This run uses the IHP SG13G2 PDK with a modified .lib file. The gates' delay, capacitance and power values were changed, so the results differ from those of the original IHP SG13G2. The other PDK files (.lef, .gds, wire RC) are unchanged.

===== config.mk =====
export PLATFORM = ihp-sg13g2
export DESIGN_NAME = spe_packet_tx
export DESIGN_NICKNAME = d
export VERILOG_FILES = /design/src/rtl/spe_packet_tx.sv
export SDC_FILE = /design/constraint.sdc
export NUM_CORES = 1
export LEC_CHECK = 0
export BUFFER_PORTS_ARGS = -buffer_cell sg13g2_buf_2
export CAP_MARGIN = 20
export CORE_ASPECT_RATIO = 1.1
export CORE_MARGIN = 35
export CORE_UTILIZATION = 54
export CTS_CLUSTER_DIAMETER = 100
export DETAILED_ROUTE_END_ITERATION = 7
export LIB_FILES = /design/modified/sg13g2_stdcell_typ_1p20V_25C.lib
export PLACE_DENSITY_LB_ADDON = 0.15
export SYNTH_ARGS = -nofsm -noshare
export SYNTH_HDL_FRONTEND = slang
export SYNTH_SLANG_ARGS = --single-unit

===== constraint.sdc =====
create_clock -name clk -period 1.12 [get_ports clk]
set_input_delay 0.056 -clock clk [delete_from_list [all_inputs] [get_ports clk]]
set_output_delay 0.056 -clock clk [all_outputs]
set_load 0.02 [all_outputs]

===== src/rtl/spe_packet_tx.sv =====
// SPE input-packet transmitter: partial-sum FIFO plus timestep/vmem requests, sent over a 4-phase req/ack link.
// Optional SPE_TX_ACK_SYNC_EN: pass out_ack through a 2-flop synchronizer.
module spe_packet_tx #(
  parameter int PE_ID      = 0,
  parameter int FIFO_DEPTH = 4,
  parameter int CNT_W      = 16
) (
  input  logic             clk,
  input  logic             rst_n,
  input  logic             psum_valid,
  input  logic [24:0]      psum_data,
  output logic             psum_ready,
  input  logic             ts_valid,
  output logic             ts_ready,
  input  logic             vmem_valid,
  input  logic [24:0]      vmem_data,
  output logic             vmem_ready,
  output logic             out_req,
  input  logic             out_ack,
  output logic [32:0]      out_data,
  output logic             busy,
  output logic [CNT_W-1:0] pkt_count
);
  localparam int AW = $clog2(FIFO_DEPTH);
  localparam logic [3:0] ADDR = 4'(PE_ID);

  typedef enum logic [1:0] {IDLE, SETUP, WAIT_HI, WAIT_LO} state_t;
  state_t state, state_nxt;

  logic [24:0]   mem [FIFO_DEPTH];
  logic [AW-1:0] wr_ptr, rd_ptr;
  logic [AW:0]   fcnt;
  logic          full, empty, push, pop;
  logic          ts_pend, vmem_pend, ts_clr, vmem_clr, load;
  logic [24:0]   vmem_hold;
  logic [32:0]   sel_pkt;
  logic          ack_s;

`ifdef SPE_TX_ACK_SYNC_EN
  logic [1:0] ack_sync;
  always_ff @(posedge clk or negedge rst_n)
    if (!rst_n) ack_sync <= '0;
    else        ack_sync <= {ack_sync[0], out_ack};
  assign ack_s = ack_sync[1];
`else
  assign ack_s = out_ack;
`endif

  assign full       = (fcnt == (AW+1)'(FIFO_DEPTH));
  assign empty      = (fcnt == '0);
  // ts_pend blocks psums so next-timestep sums can never overtake the flag
  assign psum_ready = !full && !ts_pend;
  assign ts_ready   = !ts_pend;
  assign vmem_ready = !vmem_pend;
  assign push       = psum_valid && psum_ready;
  assign busy       = !empty || ts_pend || vmem_pend || (state != IDLE);

  always_ff @(posedge clk)
    if (push) mem[wr_ptr] <= psum_data;

  always_ff @(posedge clk or negedge rst_n)
    if (!rst_n) begin
      wr_ptr <= '0;
      rd_ptr <= '0;
      fcnt   <= '0;
    end else begin
      if (push) wr_ptr <= wr_ptr + 1'b1;
      if (pop)  rd_ptr <= rd_ptr + 1'b1;
      fcnt <= fcnt + (AW+1)'(push) - (AW+1)'(pop);
    end

  always_ff @(posedge clk or negedge rst_n)
    if (!rst_n) begin
      ts_pend   <= 1'b0;
      vmem_pend <= 1'b0;
      vmem_hold <= '0;
    end else begin
      if (ts_valid && !ts_pend) ts_pend <= 1'b1;
      else if (ts_clr)          ts_pend <= 1'b0;
      if (vmem_valid && !vmem_pend) begin
        vmem_pend <= 1'b1;
        vmem_hold <= vmem_data;
      end else if (vmem_clr) vmem_pend <= 1'b0;
    end

  always_comb begin
    state_nxt = state;
    load      = 1'b0;
    pop       = 1'b0;
    ts_clr    = 1'b0;
    vmem_clr  = 1'b0;
    sel_pkt   = '0;
    case (state)
      IDLE: begin
        if (!empty) begin
          load = 1'b1; pop = 1'b1;
          sel_pkt = {ADDR, 4'd0, mem[rd_ptr]};
        end else if (ts_pend) begin
          load = 1'b1; ts_clr = 1'b1;
          sel_pkt = {ADDR, 4'd1, 25'd0};
        end else if (vmem_pend) begin
          load = 1'b1; vmem_clr = 1'b1;
          sel_pkt = {ADDR, 4'd2, vmem_hold};
        end
        if (load) state_nxt = SETUP;
      end
      SETUP:   state_nxt = WAIT_HI;
      WAIT_HI: if (ack_s)  state_nxt = WAIT_LO;
      WAIT_LO: if (!ack_s) state_nxt = IDLE;
      default: state_nxt = IDLE;
    endcase
  end

  always_ff @(posedge clk or negedge rst_n)
    if (!rst_n) begin
      state     <= IDLE;
      out_req   <= 1'b0;
      out_data  <= '0;
      pkt_count <= '0;
    end else begin
      state <= state_nxt;
      if (load)                       out_data  <= sel_pkt;
      if (state == SETUP)             out_req   <= 1'b1;
      if (state == WAIT_HI && ack_s)  out_req   <= 1'b0;
      if (state == WAIT_LO && !ack_s) pkt_count <= pkt_count + 1'b1;
    end
endmodule


===== ihp-sg13g2_excerpts/config.mk =====
# Excerpt of ihp-sg13g2/config.mk
# The design's config.mk overrides what is set with ?=.
export DONT_USE_CELLS += \
sg13g2_lgcp_1 \
sg13g2_sighold \
sg13g2_slgcp_1 \
sg13g2_dfrbp_2
export CORE_MARGIN ?= 17.5
export PLACE_DENSITY ?= 0.65
export MIN_ROUTING_LAYER    ?= Metal2
export MAX_ROUTING_LAYER    ?= Metal5

===== ihp-sg13g2_excerpts/tech.lef =====
# Excerpt of ihp-sg13g2/lef/sg13g2_tech.lef
LAYER Metal1
  TYPE ROUTING ;
  DIRECTION HORIZONTAL ;
  PITCH 0.42 ;
  WIDTH 0.16 ;
END Metal1
LAYER Metal2
  TYPE ROUTING ;
  DIRECTION VERTICAL ;
  PITCH 0.48 ;
  WIDTH 0.20 ;
END Metal2
LAYER Metal3
  TYPE ROUTING ;
  DIRECTION HORIZONTAL ;
  PITCH 0.42 ;
  WIDTH 0.20 ;
END Metal3
LAYER Metal4
  TYPE ROUTING ;
  DIRECTION VERTICAL ;
  PITCH 0.48 ;
  WIDTH 0.20 ;
END Metal4
LAYER Metal5
  TYPE ROUTING ;
  DIRECTION HORIZONTAL ;
  PITCH 0.42 ;
  WIDTH 0.20 ;
END Metal5
# Excerpt of ihp-sg13g2/lef/sg13g2_stdcell.lef
SITE CoreSite
  CLASS CORE ;
  SIZE 0.48 BY 3.78 ;
END CoreSite

===== ihp-sg13g2_excerpts/setRC.tcl =====
# Excerpt of ihp-sg13g2/setRC.tcl
# kohm/um and pF/um, for estimates until the routed wires are extracted.
set_layer_rc -layer Metal2 -resistance 2.53519E-03 -capacitance 1.69121E-04
set_layer_rc -layer Metal3 -resistance 1.54329E-03 -capacitance 1.82832E-04
set_layer_rc -layer Metal4 -resistance 6.31424E-04 -capacitance 1.66454E-04
set_layer_rc -layer Metal5 -resistance 6.84051E-04 -capacitance 8.57431E-05
set_wire_rc -signal -resistance 2.07259E-03 -capacitance 1.73072E-04
set_wire_rc -clock -resistance 2.48603E-03 -capacitance 1.44812E-04

===== ihp-sg13g2_excerpts/modified/cells.lib =====
/* modified .lib (not the original values) */
/* An excerpt, not the whole library; the values are the modified ones that the flow read. It holds,
   for a selection of cell families, the type with the most instances after synthesis of run 1. It
   also covers part of the worst setup path after layout of run 1. Delay tables are given for some
   arcs of that path, cut to the rows and columns near its slews and loads. Where several tables fit
   an arc's edges, the slowest sets its delay; tables that set no delay on this path are left out.
   Further tables are examples, with their first few index points only. Everything else is left out.
   */
/* /design/modified/sg13g2_stdcell_typ_1p20V_25C.lib (modified) */
library (sg13g2_stdcell_typ_1p20V_25C) {
  delay_model : table_lookup;
  capacitive_load_unit (1,pf);
  leakage_power_unit : "1pW";
  time_unit : "1ns";
  voltage_unit : "1V";
  input_threshold_pct_fall : 50;
  input_threshold_pct_rise : 50;
  nom_voltage : 1.2;
  output_threshold_pct_fall : 50;
  output_threshold_pct_rise : 50;
  slew_lower_threshold_pct_fall : 20;
  slew_lower_threshold_pct_rise : 20;
  slew_upper_threshold_pct_fall : 80;
  slew_upper_threshold_pct_rise : 80;
  power_lut_template (POWER_7x7ds1) {
    variable_1 : input_transition_time;
    variable_2 : total_output_net_capacitance;
  }
  lu_table_template (TIMING_DELAY_7x7ds1) {
    variable_1 : input_net_transition;
    variable_2 : total_output_net_capacitance;
  }
  power_lut_template (passive_POWER_7x1ds1) {
    variable_1 : input_transition_time;
  }
  cell (sg13g2_a21o_1) {
    area : 12.7008;
    pin (X) {
      direction : "output";
      function : "((A1*A2)+B1)";
      timing () {
        related_pin : "A2";
        timing_sense : positive_unate;
        timing_type : combinational;
        when : "!B1";
        cell_fall (TIMING_DELAY_7x7ds1) {
          index_1 ("0.0186, 0.0966");
          index_2 ("0.001, 0.0234, 0.039");
          values ( \
            "0.0935143, 0.153481, 0.187128", \
            "0.122578, 0.183156, 0.216746" \
          );
        }
      }
    }
    pin (A1) {
      direction : "input";
      capacitance : 0.00260888;
    }
    pin (A2) {
      direction : "input";
      capacitance : 0.00269505;
    }
    pin (B1) {
      direction : "input";
      capacitance : 0.00252636;
    }
  }
  cell (sg13g2_a22oi_1) {
    area : 10.8486;
    cell_leakage_power : 383.267;
    pin (Y) {
      direction : "output";
      function : "!((A1*A2)+(B1*B2))";
    }
    pin (A1) {
      direction : "input";
      capacitance : 0.00297947;
    }
    pin (A2) {
      direction : "input";
      capacitance : 0.00297186;
    }
    pin (B1) {
      direction : "input";
      capacitance : 0.00291636;
    }
    pin (B2) {
      direction : "input";
      capacitance : 0.00289477;
    }
  }
  cell (sg13g2_and4_1) {
    area : 14.5152;
    cell_leakage_power : 337.238;
    pin (X) {
      direction : "output";
      function : "(A*B*C*D)";
      timing () {
        related_pin : "A";
        timing_sense : positive_unate;
        timing_type : combinational;
        cell_rise (TIMING_DELAY_7x7ds1) {
          index_1 ("0.0186, 0.0966, 0.174");
          index_2 ("0.001, 0.0234");
          values ( \
            "0.0841994, 0.145521", \
            "0.106456, 0.168286", \
            "0.124634, 0.187142" \
          );
        }
      }
    }
    pin (A) {
      direction : "input";
      capacitance : 0.00218019;
    }
    pin (B) {
      direction : "input";
      capacitance : 0.00229613;
    }
    pin (C) {
      direction : "input";
      capacitance : 0.00229189;
    }
    pin (D) {
      direction : "input";
      capacitance : 0.00229922;
    }
  }
  cell (sg13g2_buf_2) {
    area : 9.072;
    pin (X) {
      direction : "output";
      function : "A";
      timing () {
        related_pin : "A";
        timing_sense : positive_unate;
        timing_type : combinational;
        cell_rise (TIMING_DELAY_7x7ds1) {
          index_1 ("0.0186, 0.0966");
          index_2 ("0.001, 0.0468, 0.078");
          values ( \
            "0.0470974, 0.10601, 0.142772", \
            "0.0785471, 0.138367, 0.17509" \
          );
        }
      }
    }
    pin (A) {
      direction : "input";
      capacitance : 0.0024621;
    }
  }
  cell (sg13g2_buf_4) {
    area : 14.5152;
    cell_leakage_power : 475.669;
    pin (X) {
      direction : "output";
      function : "A";
      timing () {
        related_pin : "A";
        timing_sense : positive_unate;
        timing_type : combinational;
        cell_rise (TIMING_DELAY_7x7ds1) {
          index_1 ("0.0186, 0.0966, 0.174");
          index_2 ("0.001, 0.0936");
          values ( \
            "0.0595247, 0.123036", \
            "0.0945521, 0.159057", \
            "0.119338, 0.185921" \
          );
        }
      }
    }
    pin (A) {
      direction : "input";
      capacitance : 0.00348002;
    }
  }
  cell (sg13g2_dfrbpq_1) {
    area : 48.9888;
    cell_leakage_power : 878.088;
    pin (Q) {
      direction : "output";
      function : "IQ";
      timing () {
        related_pin : "CLK";
        timing_sense : non_unate;
        timing_type : rising_edge;
        cell_rise (TIMING_DELAY_7x7ds1) {
          index_1 ("0.0186, 0.0966");
          index_2 ("0.001, 0.0234, 0.039");
          values ( \
            "0.132865, 0.188323, 0.225141", \
            "0.164801, 0.220747, 0.257664" \
          );
        }
      }
    }
    pin (CLK) {
      direction : "input";
      capacitance : 0.00307434;
      internal_power () {
        rise_power (passive_POWER_7x1ds1) {
          index_1 ("0.0186, 0.0966, 0.174");
          values ( \
            "0.0133666, 0.0128992, 0.0129311" \
          );
        }
      }
    }
    pin (D) {
      direction : "input";
      capacitance : 0.00157578;
    }
    pin (RESET_B) {
      direction : "input";
      capacitance : 0.00564619;
    }
    ff (IQ,IQN) {
      clear : "RESET_B'";
      clocked_on : "CLK";
      next_state : "D";
    }
  }
  cell (sg13g2_inv_1) {
    area : 5.4432;
    cell_leakage_power : 116.556;
    pin (Y) {
      direction : "output";
      function : "!(A)";
      timing () {
        related_pin : "A";
        timing_sense : negative_unate;
        timing_type : combinational;
        cell_rise (TIMING_DELAY_7x7ds1) {
          index_1 ("0.0186, 0.0966");
          index_2 ("0.001, 0.0234");
          values ( \
            "0.0207703, 0.0857459", \
            "0.0402317, 0.128653" \
          );
        }
      }
    }
    pin (A) {
      direction : "input";
      capacitance : 0.00237998;
    }
  }
  cell (sg13g2_mux2_1) {
    area : 18.144;
    cell_leakage_power : 349.801;
    pin (X) {
      direction : "output";
      function : "(!S*A0)+(S*A1)";
      timing () {
        related_pin : "S";
        timing_sense : negative_unate;
        timing_type : combinational;
        when : "(A0 * !A1)";
        cell_fall (TIMING_DELAY_7x7ds1) {
          index_1 ("0.0186, 0.0966");
          index_2 ("0.001, 0.0234");
          values ( \
            "0.163556, 0.241527", \
            "0.202951, 0.280836" \
          );
        }
      }
      internal_power () {
        related_pin : "S";
        rise_power (POWER_7x7ds1) {
          index_1 ("0.0186, 0.0966, 0.174");
          index_2 ("0.001, 0.0234, 0.039");
          values ( \
            "0.00907677, 0.00945737, 0.00948487", \
            "0.00898543, 0.00934673, 0.00940513", \
            "0.00895423, 0.00924473, 0.00930633" \
          );
        }
      }
    }
    pin (A0) {
      direction : "input";
      capacitance : 0.00339227;
    }
    pin (A1) {
      direction : "input";
      capacitance : 0.00351922;
    }
    pin (S) {
      direction : "input";
      capacitance : 0.00616138;
    }
  }
  cell (sg13g2_nand2_1) {
    area : 7.2576;
    cell_leakage_power : 126.743;
    pin (Y) {
      direction : "output";
      function : "!(A*B)";
      timing () {
        related_pin : "A";
        timing_sense : negative_unate;
        timing_type : combinational;
        cell_rise (TIMING_DELAY_7x7ds1) {
          index_1 ("0.0186, 0.0966, 0.174");
          index_2 ("0.001, 0.0234");
          values ( \
            "0.016357, 0.0625394", \
            "0.031468, 0.0932494", \
            "0.0390091, 0.117582" \
          );
        }
      }
      internal_power () {
        related_pin : "B";
        rise_power (POWER_7x7ds1) {
          index_1 ("0.0186, 0.0966");
          index_2 ("0.001, 0.0234");
          values ( \
            "0.00182224, 0.00196007", \
            "0.00167973, 0.0018329" \
          );
        }
      }
    }
    pin (A) {
      direction : "input";
      capacitance : 0.00317452;
    }
    pin (B) {
      direction : "input";
      capacitance : 0.00327593;
    }
  }
  cell (sg13g2_nor2_1) {
    area : 7.2576;
    cell_leakage_power : 168.335;
    pin (Y) {
      direction : "output";
      function : "!(A+B)";
      timing () {
        related_pin : "B";
        timing_sense : negative_unate;
        timing_type : combinational;
        cell_fall (TIMING_DELAY_7x7ds1) {
          index_1 ("0.0966, 0.174");
          index_2 ("0.001, 0.0234, 0.039");
          values ( \
            "0.0280777, 0.0778577, 0.102174", \
            "0.0354533, 0.100202, 0.128822" \
          );
        }
      }
    }
    pin (A) {
      direction : "input";
      capacitance : 0.003588;
    }
    pin (B) {
      direction : "input";
      capacitance : 0.00344449;
    }
  }
  cell (sg13g2_o21ai_1) {
    area : 9.072;
    cell_leakage_power : 193.759;
    pin (Y) {
      direction : "output";
      function : "!((A1+A2)*B1)";
      timing () {
        related_pin : "A1";
        timing_sense : negative_unate;
        timing_type : combinational;
        cell_rise (TIMING_DELAY_7x7ds1) {
          index_1 ("0.0186, 0.0966");
          index_2 ("0.001, 0.0234, 0.039");
          values ( \
            "0.0802098, 0.268352, 0.397181", \
            "0.114418, 0.307238, 0.436406" \
          );
        }
      }
    }
    pin (A1) {
      direction : "input";
      capacitance : 0.00414701;
    }
    pin (A2) {
      direction : "input";
      capacitance : 0.00410894;
    }
    pin (B1) {
      direction : "input";
      capacitance : 0.00394784;
    }
  }
  cell (sg13g2_or2_1) {
    area : 9.072;
    cell_leakage_power : 156.257;
    pin (X) {
      direction : "output";
      function : "(A+B)";
      timing () {
        related_pin : "A";
        timing_sense : positive_unate;
        timing_type : combinational;
        cell_rise (TIMING_DELAY_7x7ds1) {
          index_1 ("0.0186, 0.0966");
          index_2 ("0.001, 0.0234");
          values ( \
            "0.0665127, 0.144362", \
            "0.110366, 0.188833" \
          );
        }
      }
    }
    pin (A) {
      direction : "input";
      capacitance : 0.0025675;
    }
    pin (B) {
      direction : "input";
      capacitance : 0.002389;
    }
  }
  cell (sg13g2_tiehi) {
    area : 7.2576;
    cell_leakage_power : 112.648;
    pin (L_HI) {
      direction : "output";
      function : "1";
    }
  }
  cell (sg13g2_xnor2_1) {
    area : 14.5152;
    cell_leakage_power : 375.9;
    pin (Y) {
      direction : "output";
      function : "!(A^B)";
      timing () {
        related_pin : "A";
        timing_sense : non_unate;
        timing_type : combinational;
        cell_rise (TIMING_DELAY_7x7ds1) {
          index_1 ("0.0186, 0.0966, 0.174");
          index_2 ("0.001, 0.0234");
          values ( \
            "0.0609236, 0.208785", \
            "0.0917703, 0.244813", \
            "0.110933, 0.275931" \
          );
        }
      }
    }
    pin (A) {
      direction : "input";
      capacitance : 0.00657749;
    }
    pin (B) {
      direction : "input";
      capacitance : 0.00595332;
    }
  }
}

(results with the modified .lib)
======== Yosys cells after proc, flatten, opt, wreduce, memory -nomap -nowiden ========
Memory sizes are Yosys's and may differ from the RTL's.
Cells that the tools add are included.
storage, ports and cells
  bits in registers ....................... 86
  bits in writable memories ............... 100
  bits of input ports ..................... 56
  output and inout bits ................... 54
  memories kept ........................... 1
operators by class
  $add $sub $neg .......................... 5
  equal/unequal tests ..................... 7
  mux-type cells .......................... 29
  reductions and logical operators ........ 21
memories
  memory  words  width  read ports  clocked after memory_dff  write ports  RTL line  source
  mem     4      25     1           0                         1            30        logic [24:0] mem [FIFO_DEPTH];
operators by type and width
  kind                   count
  $mux 27                4
  $mux 1                 21
  $add 16x1->16 const B  1
  $pmux 2 s4             1
  $reduce_bool 2->1      4
  $logic_and 1x1->1      6
  $mux 2                 3
  $ne 2x2->1 const B     3
  $logic_not 1->1        5
  $add 2x1->2 const B    2
  $eq 2x2->1 const B     2
  $add 3x1->3            1
  $eq 3x3->1 const B     1
  $logic_not 3->1        1
  $logic_or 1x1->1       3
  $reduce_and 3->1       1
  $sub 3x1->3            1
  $eq 2x1->1 const B     1
  $logic_not 2->1        1

======== Logic depth before layout (Yosys ltp) ========
Gate-level depths: netlist of run 1.
  word-level depth ........................ 6
  gate-level depth with buffers ........... 8

======== Least setup slack after synthesis of run 1 ========
Ideal clock, no wire load.
  path type ............................... reg2reg
  start ................................... register rd_ptr[1]
  end ..................................... register out_data[18]
  library setup time ...................... 0.100 ns
  data arrival time ....................... 0.882 ns
  data required time ...................... 1.020 ns
  setup slack ............................. 0.138 ns
  stages on the path, launching flop included .. 6
  buffers on the path ..................... 2
  period minus slack after synthesis ...... 0.982 ns
  path through ............................ dfrbpq_1 > buf_4 > buf_2 > mux4_1 > a22oi_1 > nand2_1
between the ends
  word-level cells in the longest chain between the ends .. 3
ends and longest elaborated chain
  what                      RTL line  source
  start: declaration        31        logic [AW-1:0] wr_ptr, rd_ptr;
  start signal: assignment  68        if (pop) rd_ptr <= rd_ptr + 1'b1;
  $mem_v2 4x25              --
  $mux 27                   95        if (!empty) begin
  $mux 27                   93        case (state)
  end signal: assignment    122       if (load) out_data <= sel_pkt;
  end: declaration          20        output logic [32:0] out_data,
Every way passes these cells.
A chain may end at the register's enable or synchronous reset.

======== Worst setup path in the final report of run 1 ========
  start ................................... register fcnt[0]
  end ..................................... memory mem[1][19]
between the ends
  word-level cells in the longest chain between the ends .. 6
ends and longest elaborated chain
  what                          RTL line  source
  start: declaration            32        logic [AW:0] fcnt;
  start signal: assignment      69        fcnt <= fcnt + (AW+1)'(push) - (AW+1)'(pop);
  $eq 3x3->1                    49        assign full = (fcnt == (AW+1)'(FIFO_DEPTH));
  $logic_not 1->1               52        assign psum_ready = !full && !ts_pend;
  $logic_and 1x1->1             52
  $logic_and 1x1->1             55        assign push = psum_valid && psum_ready;
  $mux 1                        59        if (push) mem[wr_ptr] <= psum_data;
  $mux 1 (implied by the code)  59
  end: declaration              30
Every way passes these cells.

======== Use of the excerpt's cells after synthesis of run 1 ========
instances and area
  cell                           count  area (um2)
  dfrbpq_1                       180    8818.0
  mux2_1                         126    2286.1
  nand2_1                        48     348.4
  a22oi_1                        26     282.1
  xnor2_1                        18     261.3
  buf_4                          15     217.7
  nor2_1                         10     72.6
  inv_1                          8      43.5
  buf_2                          7      63.5
  o21ai_1                        5      45.4
  a21o_1                         3      38.1
  or2_1                          3      27.2
  and4_1                         2      29.0
  tiehi                          1      7.3
  types not in the excerpt (21)  92     1914.2
  total                          544    14454.3

======== Slew, load and delay along the final worst setup path of run 1 ========
Loads are pin plus wire capacitance. Wire resistance can move a delay away from a plain table lookup.
start of the path
  path type ............................... reg2reg
  launch clock arrival .................... 0.2972 ns
arc by arc
  cell      arc       edge in and out  input wire delay (ns)  input slew (ns)  load (pF)  arc delay (ns)
  dfrbpq_1  CLK to Q  rise to rise     0.0000                 0.0249           0.0303     0.2071
  nor2_1    B to Y    rise to fall     0.0003                 0.1093           0.0146     0.0609
  a21o_1    A2 to X   fall to fall     0.0000                 0.0450           0.0220     0.1596
  nor3_1    C to Y    fall to rise     0.0003                 0.0786           0.0059     0.0775
  buf_2     A to X    rise to rise     0.0000                 0.0758           0.0384     0.1185
  buf_4     A to X    rise to rise     0.0007                 0.0736           0.0571     0.1223
  mux2_1    S to X    rise to fall     0.0011                 0.0608           0.0050     0.1988
at the end point
  data arrival time ....................... 1.2444 ns
  data required time ...................... 1.3111 ns
  setup slack ............................. 0.0667 ns

(results with the modified .lib)
==> run metrics, run 1 <==
status finished, violations left; failing checks max-fanout violations; slew of the pin with the lowest slew margin about 220 ps; largest area contributor in the netlist dfrbpq_1; Comb power frac 19.1%; share of layout cells above drive strength 1 approximately 25%; reg-to-reg slack, setup roughly 67 ps; Syn. warnings 1; sequential cell area fraction in the yosys report 61.0%; commonest non-fill, non-tap cell in the layout dfrbpq_1; Fmax achieved roughly 950 MHz; switching part of the total slightly below 20%; initial core utilization a little under three fifths; RSZ-0062 raised after global routing no; TritonRoute pass-1 iters 4; CP startpoint kind flip-flop; most frequent cells in the layout dfrbpq_1, buf_2, mux2_1; DP Worst Slack between 40 and 50 ps; Tap Count 0; synth unique cells 35; initial antenna violation count 0; WL/cell 31.4 um; post-route cell area between 0.015 and 0.02 sq mm; DRT antenna net count 0; total congestion overflow 0; Critical Path RT roughly 1300 ps; P&R area growth vs syn 29.0%; diodes inserted 0; Final Cycle Share a little over nine tenths; final setup violation count 0; CP max FO 6; via count 5126; vias in the first global route approximately 5600; top post-synthesis cells by area dfrbpq_1, mux2_1, mux4_1; PD cells roughly 1500 mW/mm^2; Hold Vio Cnt, Final 0; setup TNS 0 ps; DRT iter0 DRCs 229; CP Capture Type flip-flop; synthesis-stage register bit count 180; fin crit period between 1000 and 1500 ps; register share of total power ~58%; Max Slew Vio Count 0; dominant synthesized flop cell dfrbpq_1; Die Width 226 um; Post-DP Area between 0.015 and 0.02 sq mm; Post-route DRC 0; peak supply drop 24.2 mV; clk_skew between 7 and 8 ps; buffers added on ports around 100; CTS HTree Levels 5; Root Driver buf_8; Die Y-Extent 242 um; Metal2 WL approximately 15 mm; Synth Instances between 500 and 600; Max clock buf depth 3; RD Place Congestion approximately 0.53; CTS Sinks between 150 and 200; Slew Limit Headroom roughly nine tenths; Clock Power Share a little under a quarter; nets a little over 900; Hold Path Class in2reg; Metal4 Wirelength 356 um; Netlist Area Pre-Place roughly 0.014 sq mm; kind of critical path reg2reg; vias per std cell slightly below 6; Int Power 0.0229 W; core box area 0.0259 sq mm; TritonCTS clock tree built; sw power between 0.005 and 0.006 W; dpl hpwl between 20 and 25 mm; crit path DAT between 1000 and 1500 ps; DR WL Metal3 between 10 and 15 mm; row cnt 44; Num CTS Buffers just under 50; worst skew pair latency approximately 300 ps; clock-pin slew on the worst setup and hold paths approximately 20 ps; setup ws final 66.7 ps; share of the synthesized area in the top cell type 61.0%; max cap viols 0; GRT Overall Usage 6.74%; mean post-synth cell area ~27 sq um; die area around 0.055 sq mm; max-fanout violation count 1; largest net degree at the start of global routing 17; Post-Route WL approximately 28 mm; leakage 1100 nW; Top Ports 110; first-pass GRT wire length 42.1 mm; fin util between 70% and 80%
path summary, 6_finish.rpt:
| kind | from | end | cells after the start |
|---|---|---|---|
| max | fcnt[0] | mem[1][19] | 6 |
| min | vmem_valid | vmem_pend | 4 |
| max reg2reg | fcnt[0] | mem[1][19] | 6 |
| min reg2reg | vmem_hold[20] | out_data[20] | 2 |
| max in group asynchronous | rst_n | vmem_hold[9] | 4 |
| min in group asynchronous | rst_n | pkt_count[9] | 2 |
power groups by stage:
stage	Sequential, W	Combinational (W)	Clock, W
finish	0.0163	0.00541	0.00658
floorplan	0.0162	0.00405	0
global placement	0.0163	0.00515	0
CTS	0.0163	0.00541	0.00663
global route	0.0165	0.00582	0.00691
detailed placement	0.0164	0.00525	0
final cells by class:
cell class | count | area [sq um]
sequential | 180 | 8820
fill | 1039 | 7220
multi-input combinational | 310 | 4840
timing repair buffer | 224 | 2490
clock buffer | 61 | 1680
tie | 106 | 769
inverter | 8 | 43.5
cells by family (layout without fill, tap and decap cells):
| group | count (synthesis) | in the layout | synth area share, % |
|---|---|---|---|
| AOI/OAI and AO/OA | 41 | 41 | 3.04 |
| xor gates and xnor gates | 20 | 20 | 2.01 |
| buffers and inverters | 52 | 293 | 5.46 |
| DFF | 180 | 180 | 61.0 |
| muxes | 151 | 151 | 22.4 |
| other | 2 | 106 | 0.100 |
| and+or+nand+nor | 98 | 98 | 5.98 |
per-stage QoR:
stage	cells	total power [W]	hold WS, ps
floorplan	648	0.0202	137
global placement	769	0.0214	207
detailed placement	769	0.0216	204
CTS	884	0.0284	147
global route	889	0.0293	148
finish	889	0.0283	154
flip-flops by register name, indices dropped and copies added, names as in the netlist:
name / flops
vmem_pend: 1
out_req: 1
fcnt: 3
vmem_hold: 25
wr_ptr: 2
mem: 100
pkt_count: 16
state: 2
out_data: 27
rd_ptr: 2
ts_pend: 1
critical path, stage by stage, from the launching register on:
cell	delay [ps]
dfrbpq_1	210
nor2_1	60
a21o_1	160
nor3_1	80
buf_2	120
buf_4	120
mux2_1	200
synth_stat cells (2+ instances only):
master and count:
nand3_1 8, nand4_1 3, buf_4 15, xnor2_1 18, nand2_1 48, mux4_1 25
and4_1 2, and2_1 2, xor2_1 2, nor3_1 2, a21o_1 3, or2_1 3
a21oi_1 5, buf_1 10, a22oi_1 26, inv_1 8, mux2_1 126, buf_8 7
nand2_2 12, nor4_2 2, buf_2 7, buf_16 5, dfrbpq_1 180, nor2_1 10
o21ai_1 5
routing by layer:
layer   part of all wire (%)  global-route usage [%]
Metal5                     0                       0
Metal4                   1.3                   0.102
Metal3                    45                    10.9
Metal2                    54                    16.6
repair_timing:
| action | 4_1_cts | 5_1_grt |
|---|---|---|
| pin swaps | 0 | 2 |
| endpoints found under the hold margin | 127 | 0 |
| setup buffers | 0 | 5 |
| resized for setup | 1 | 3 |
| endpoints found under the setup margin | 1 | 43 |
| hold buffers | 54 | 0 |
(Power assumes the default switching activity.)
==> run 2, diff against run 1 <==
--- a/config.mk
+++ b/config.mk
@@ -14,6 +14,8 @@
 export DETAILED_ROUTE_END_ITERATION = 7
 export LIB_FILES = /design/modified/sg13g2_stdcell_typ_1p20V_25C.lib
 export PLACE_DENSITY_LB_ADDON = 0.15
+export RECOVER_POWER = 50
+export SKIP_CTS_REPAIR_TIMING = 1
 export SYNTH_ARGS = -nofsm -noshare
 export SYNTH_HDL_FRONTEND = slang
 export SYNTH_SLANG_ARGS = --single-unit
==> constraint.sdc (replaced) <==
create_clock -name clk -period 1.12 [get_ports clk]
set_input_delay 0.168 -clock clk [delete_from_list [all_inputs] [get_ports clk]]
set_output_delay 0.168 -clock clk [all_outputs]
set_load 0.02 [all_outputs]
(results with the modified .lib)
==> run metrics, run 2 (same netlist as run 1, synthesis figures left out) <==
Post-Route WL 26.5 mm (was 27.9 mm); crit path DAT 920 ps (was 1240 ps); initial core utilization 55.9% (unchanged); RD Place Congestion 0.525 (was 0.527); Root Driver buf_8 (unchanged); Metal2 WL 13.8 mm (was 15.0 mm); Inst Count DP 768 (was 769); buffers added on ports 103 (unchanged); clk_skew 3.75 ps (was 7.85 ps); Critical Path RT 950 ps (was 1310 ps); Top reg by flops mem (unchanged); core box area 0.0259 sq mm (unchanged); register area 0.00882 sq mm (about the same); CTS Sinks 180 (unchanged); Tap Count 0 (unchanged); CP max stage cell or3_1 (was dfrbpq_1); max cap viols 0 (unchanged); Fmax achieved 917 MHz (was 949 MHz); share of layout cells above drive strength 1 26.0% (was 25.3%); CP startpoint kind flip-flop (unchanged); fin crit period 1090 ps (was 1050 ps); Die Y-Extent 242 um (unchanged); PD cells 1580 mW/mm^2 (was 1520 mW/mm^2); CP Cell Sequence or3_1 -> buf_2 -> nor2_2 -> nand3_1 -> buf_2 (was nor2_1 -> a21o_1 -> nor3_1 -> buf_2 -> buf_4 -> mux2_1); worst skew pair latency 300 ps (about the same); Metal4 Wirelength 247 um (was 356 um); peak supply drop 10.9 mV (was 24.2 mV); FF-to-FF End mem[0][10] (was mem[1][19]); largest net degree at the start of global routing 17 (unchanged); TritonCTS clock tree built (unchanged); CP max FO 5 (was 6); most frequent cells in the layout dfrbpq_1, mux2_1, buf_2 (was dfrbpq_1, buf_2, mux2_1); Post-route DRC 0 (unchanged); vias in the first global route 5423 (was 5619); max reg flops 100 (unchanged); failing checks max-fanout violations (unchanged); vias per std cell 5.73 (was 5.77); dpl hpwl 20.5 mm (was 20.8 mm); reg-to-reg slack, setup 70 ps (about the same); kind of critical path reg2out (was reg2reg); leakage 1180 nW (was 1100 nW); Top Ports 110 (unchanged); diodes inserted 0 (unchanged); RSZ-0062 raised after global routing yes (was no); R2R cell count 6 (unchanged); initial antenna violation count 0 (unchanged); GRT Overall Usage 6.42% (was 6.74%); first-pass GRT wire length 39.9 mm (was 42.1 mm); Regs by FF count mem x100, out_data x27, vmem_hold x25 (unchanged); P&R area growth vs syn 23.3% (was 29.0%); via count 4800 (was 5126); total congestion overflow 0 (unchanged); clock-pin slew on the worst setup and hold paths 20 ps (about the same); DRT antenna net count 0 (unchanged); CP Capture Type output port (was flip-flop); Worst Hold Margin 22.3 ps (was 154 ps); Layout fillers 1072 (was 1039); Max clock buf depth 3 (unchanged); Max Slew Vio Count 0 (unchanged); final setup violation count 0 (unchanged); CP most frequent cell buf_2; commonest non-fill, non-tap cell in the layout dfrbpq_1 (unchanged); DR WL Metal3 12.4 mm (was 12.6 mm); TritonRoute pass-1 iters 4 (unchanged); Final Cycle Share 97.3% (was 94.0%); Hold Path Class in2reg (unchanged); WL/cell 31.6 um (was 31.4 um); worst hold path depth 3 (was 4); row cnt 44 (unchanged); nets 883 (was 935); DRT iter0 DRCs 214 (was 229); reg2reg start fcnt[2] (was fcnt[0]); Num CTS Buffers 49 (unchanged); slew of the pin with the lowest slew margin 267 ps (was 224 ps); Multi-input gate area 0.00484 sq mm (unchanged); worst hold start ts_valid (was vmem_valid); max-fanout violation count 1 (unchanged); status finished, violations left (unchanged); CTS HTree Levels 5 (unchanged); Worst Hold Path EP ts_pend (was vmem_pend); Hold Vio Cnt, Final 0 (unchanged); Slew Limit Headroom 89.4% (was 91.1%); Die Width 226 um (unchanged); fin cells 837 (was 889); die area 0.0546 sq mm (unchanged); Max stage delay on crit path 180 ps (was 210 ps)
-- run 2: through the flow --
step	total power [W]	cell area, sq um	TNS [ps]	worst slack (ps)	util, %
after floorplan	0.0202	15200	0	138	-
after global placement	0.0215	16100	0	75.1	62.4
after detailed placement	0.0217	16100	0	50.8	62.4
after CTS	0.0283	17800	-118	-118	68.8
after global routing	0.0292	17800	-46.2	-46.2	68.9
final	0.0282	17800	0	30.0	68.9
-- run 2: layout make-up --
class	count	share of cell area, %
multi-input combinational	310	27.1
tie	106	4.31
timing repair buffer	172	9.41
sequential	180	49.5
clock buffer	61	9.41
inverter	8	0.244
-- run 2: report_power, final --
part	internal [W]	switching [W]	total, W
clock	0.00452	0.00202	0.00654
combinational	0.00315	0.00214	0.00530
sequential	0.0152	0.00118	0.0163
-- run 2: critical path: cells and delay by family, from the launching register on --
| kind | cells | cell delay (ps) |
|---|---|---|
| buffers and inverters | 2 | 180 |
| DFF | 1 | 170 |
| and+or+nand+nor | 3 | 280 |
-- run 2: worst max path at each step --
stage | from | endpoint | slack [ps]
after floorplan | rd_ptr[1] | out_data[18] | 140
after global placement | psum_valid | mem[1][15] | 80
after detailed placement | psum_valid | mem[1][15] | 50
after CTS | fcnt[2] | busy | -120
after global routing | fcnt[2] | busy | -50
final | fcnt[2] | busy | 30
-- run 2: per-layer routing --
layer	up-vias	GRT usage (%)	share of wire, %
Metal5	-	0	0
Metal1	2585	-	-
Metal2	2189	15.1	52
Metal4	0	0	0.93
Metal3	26	11.0	47
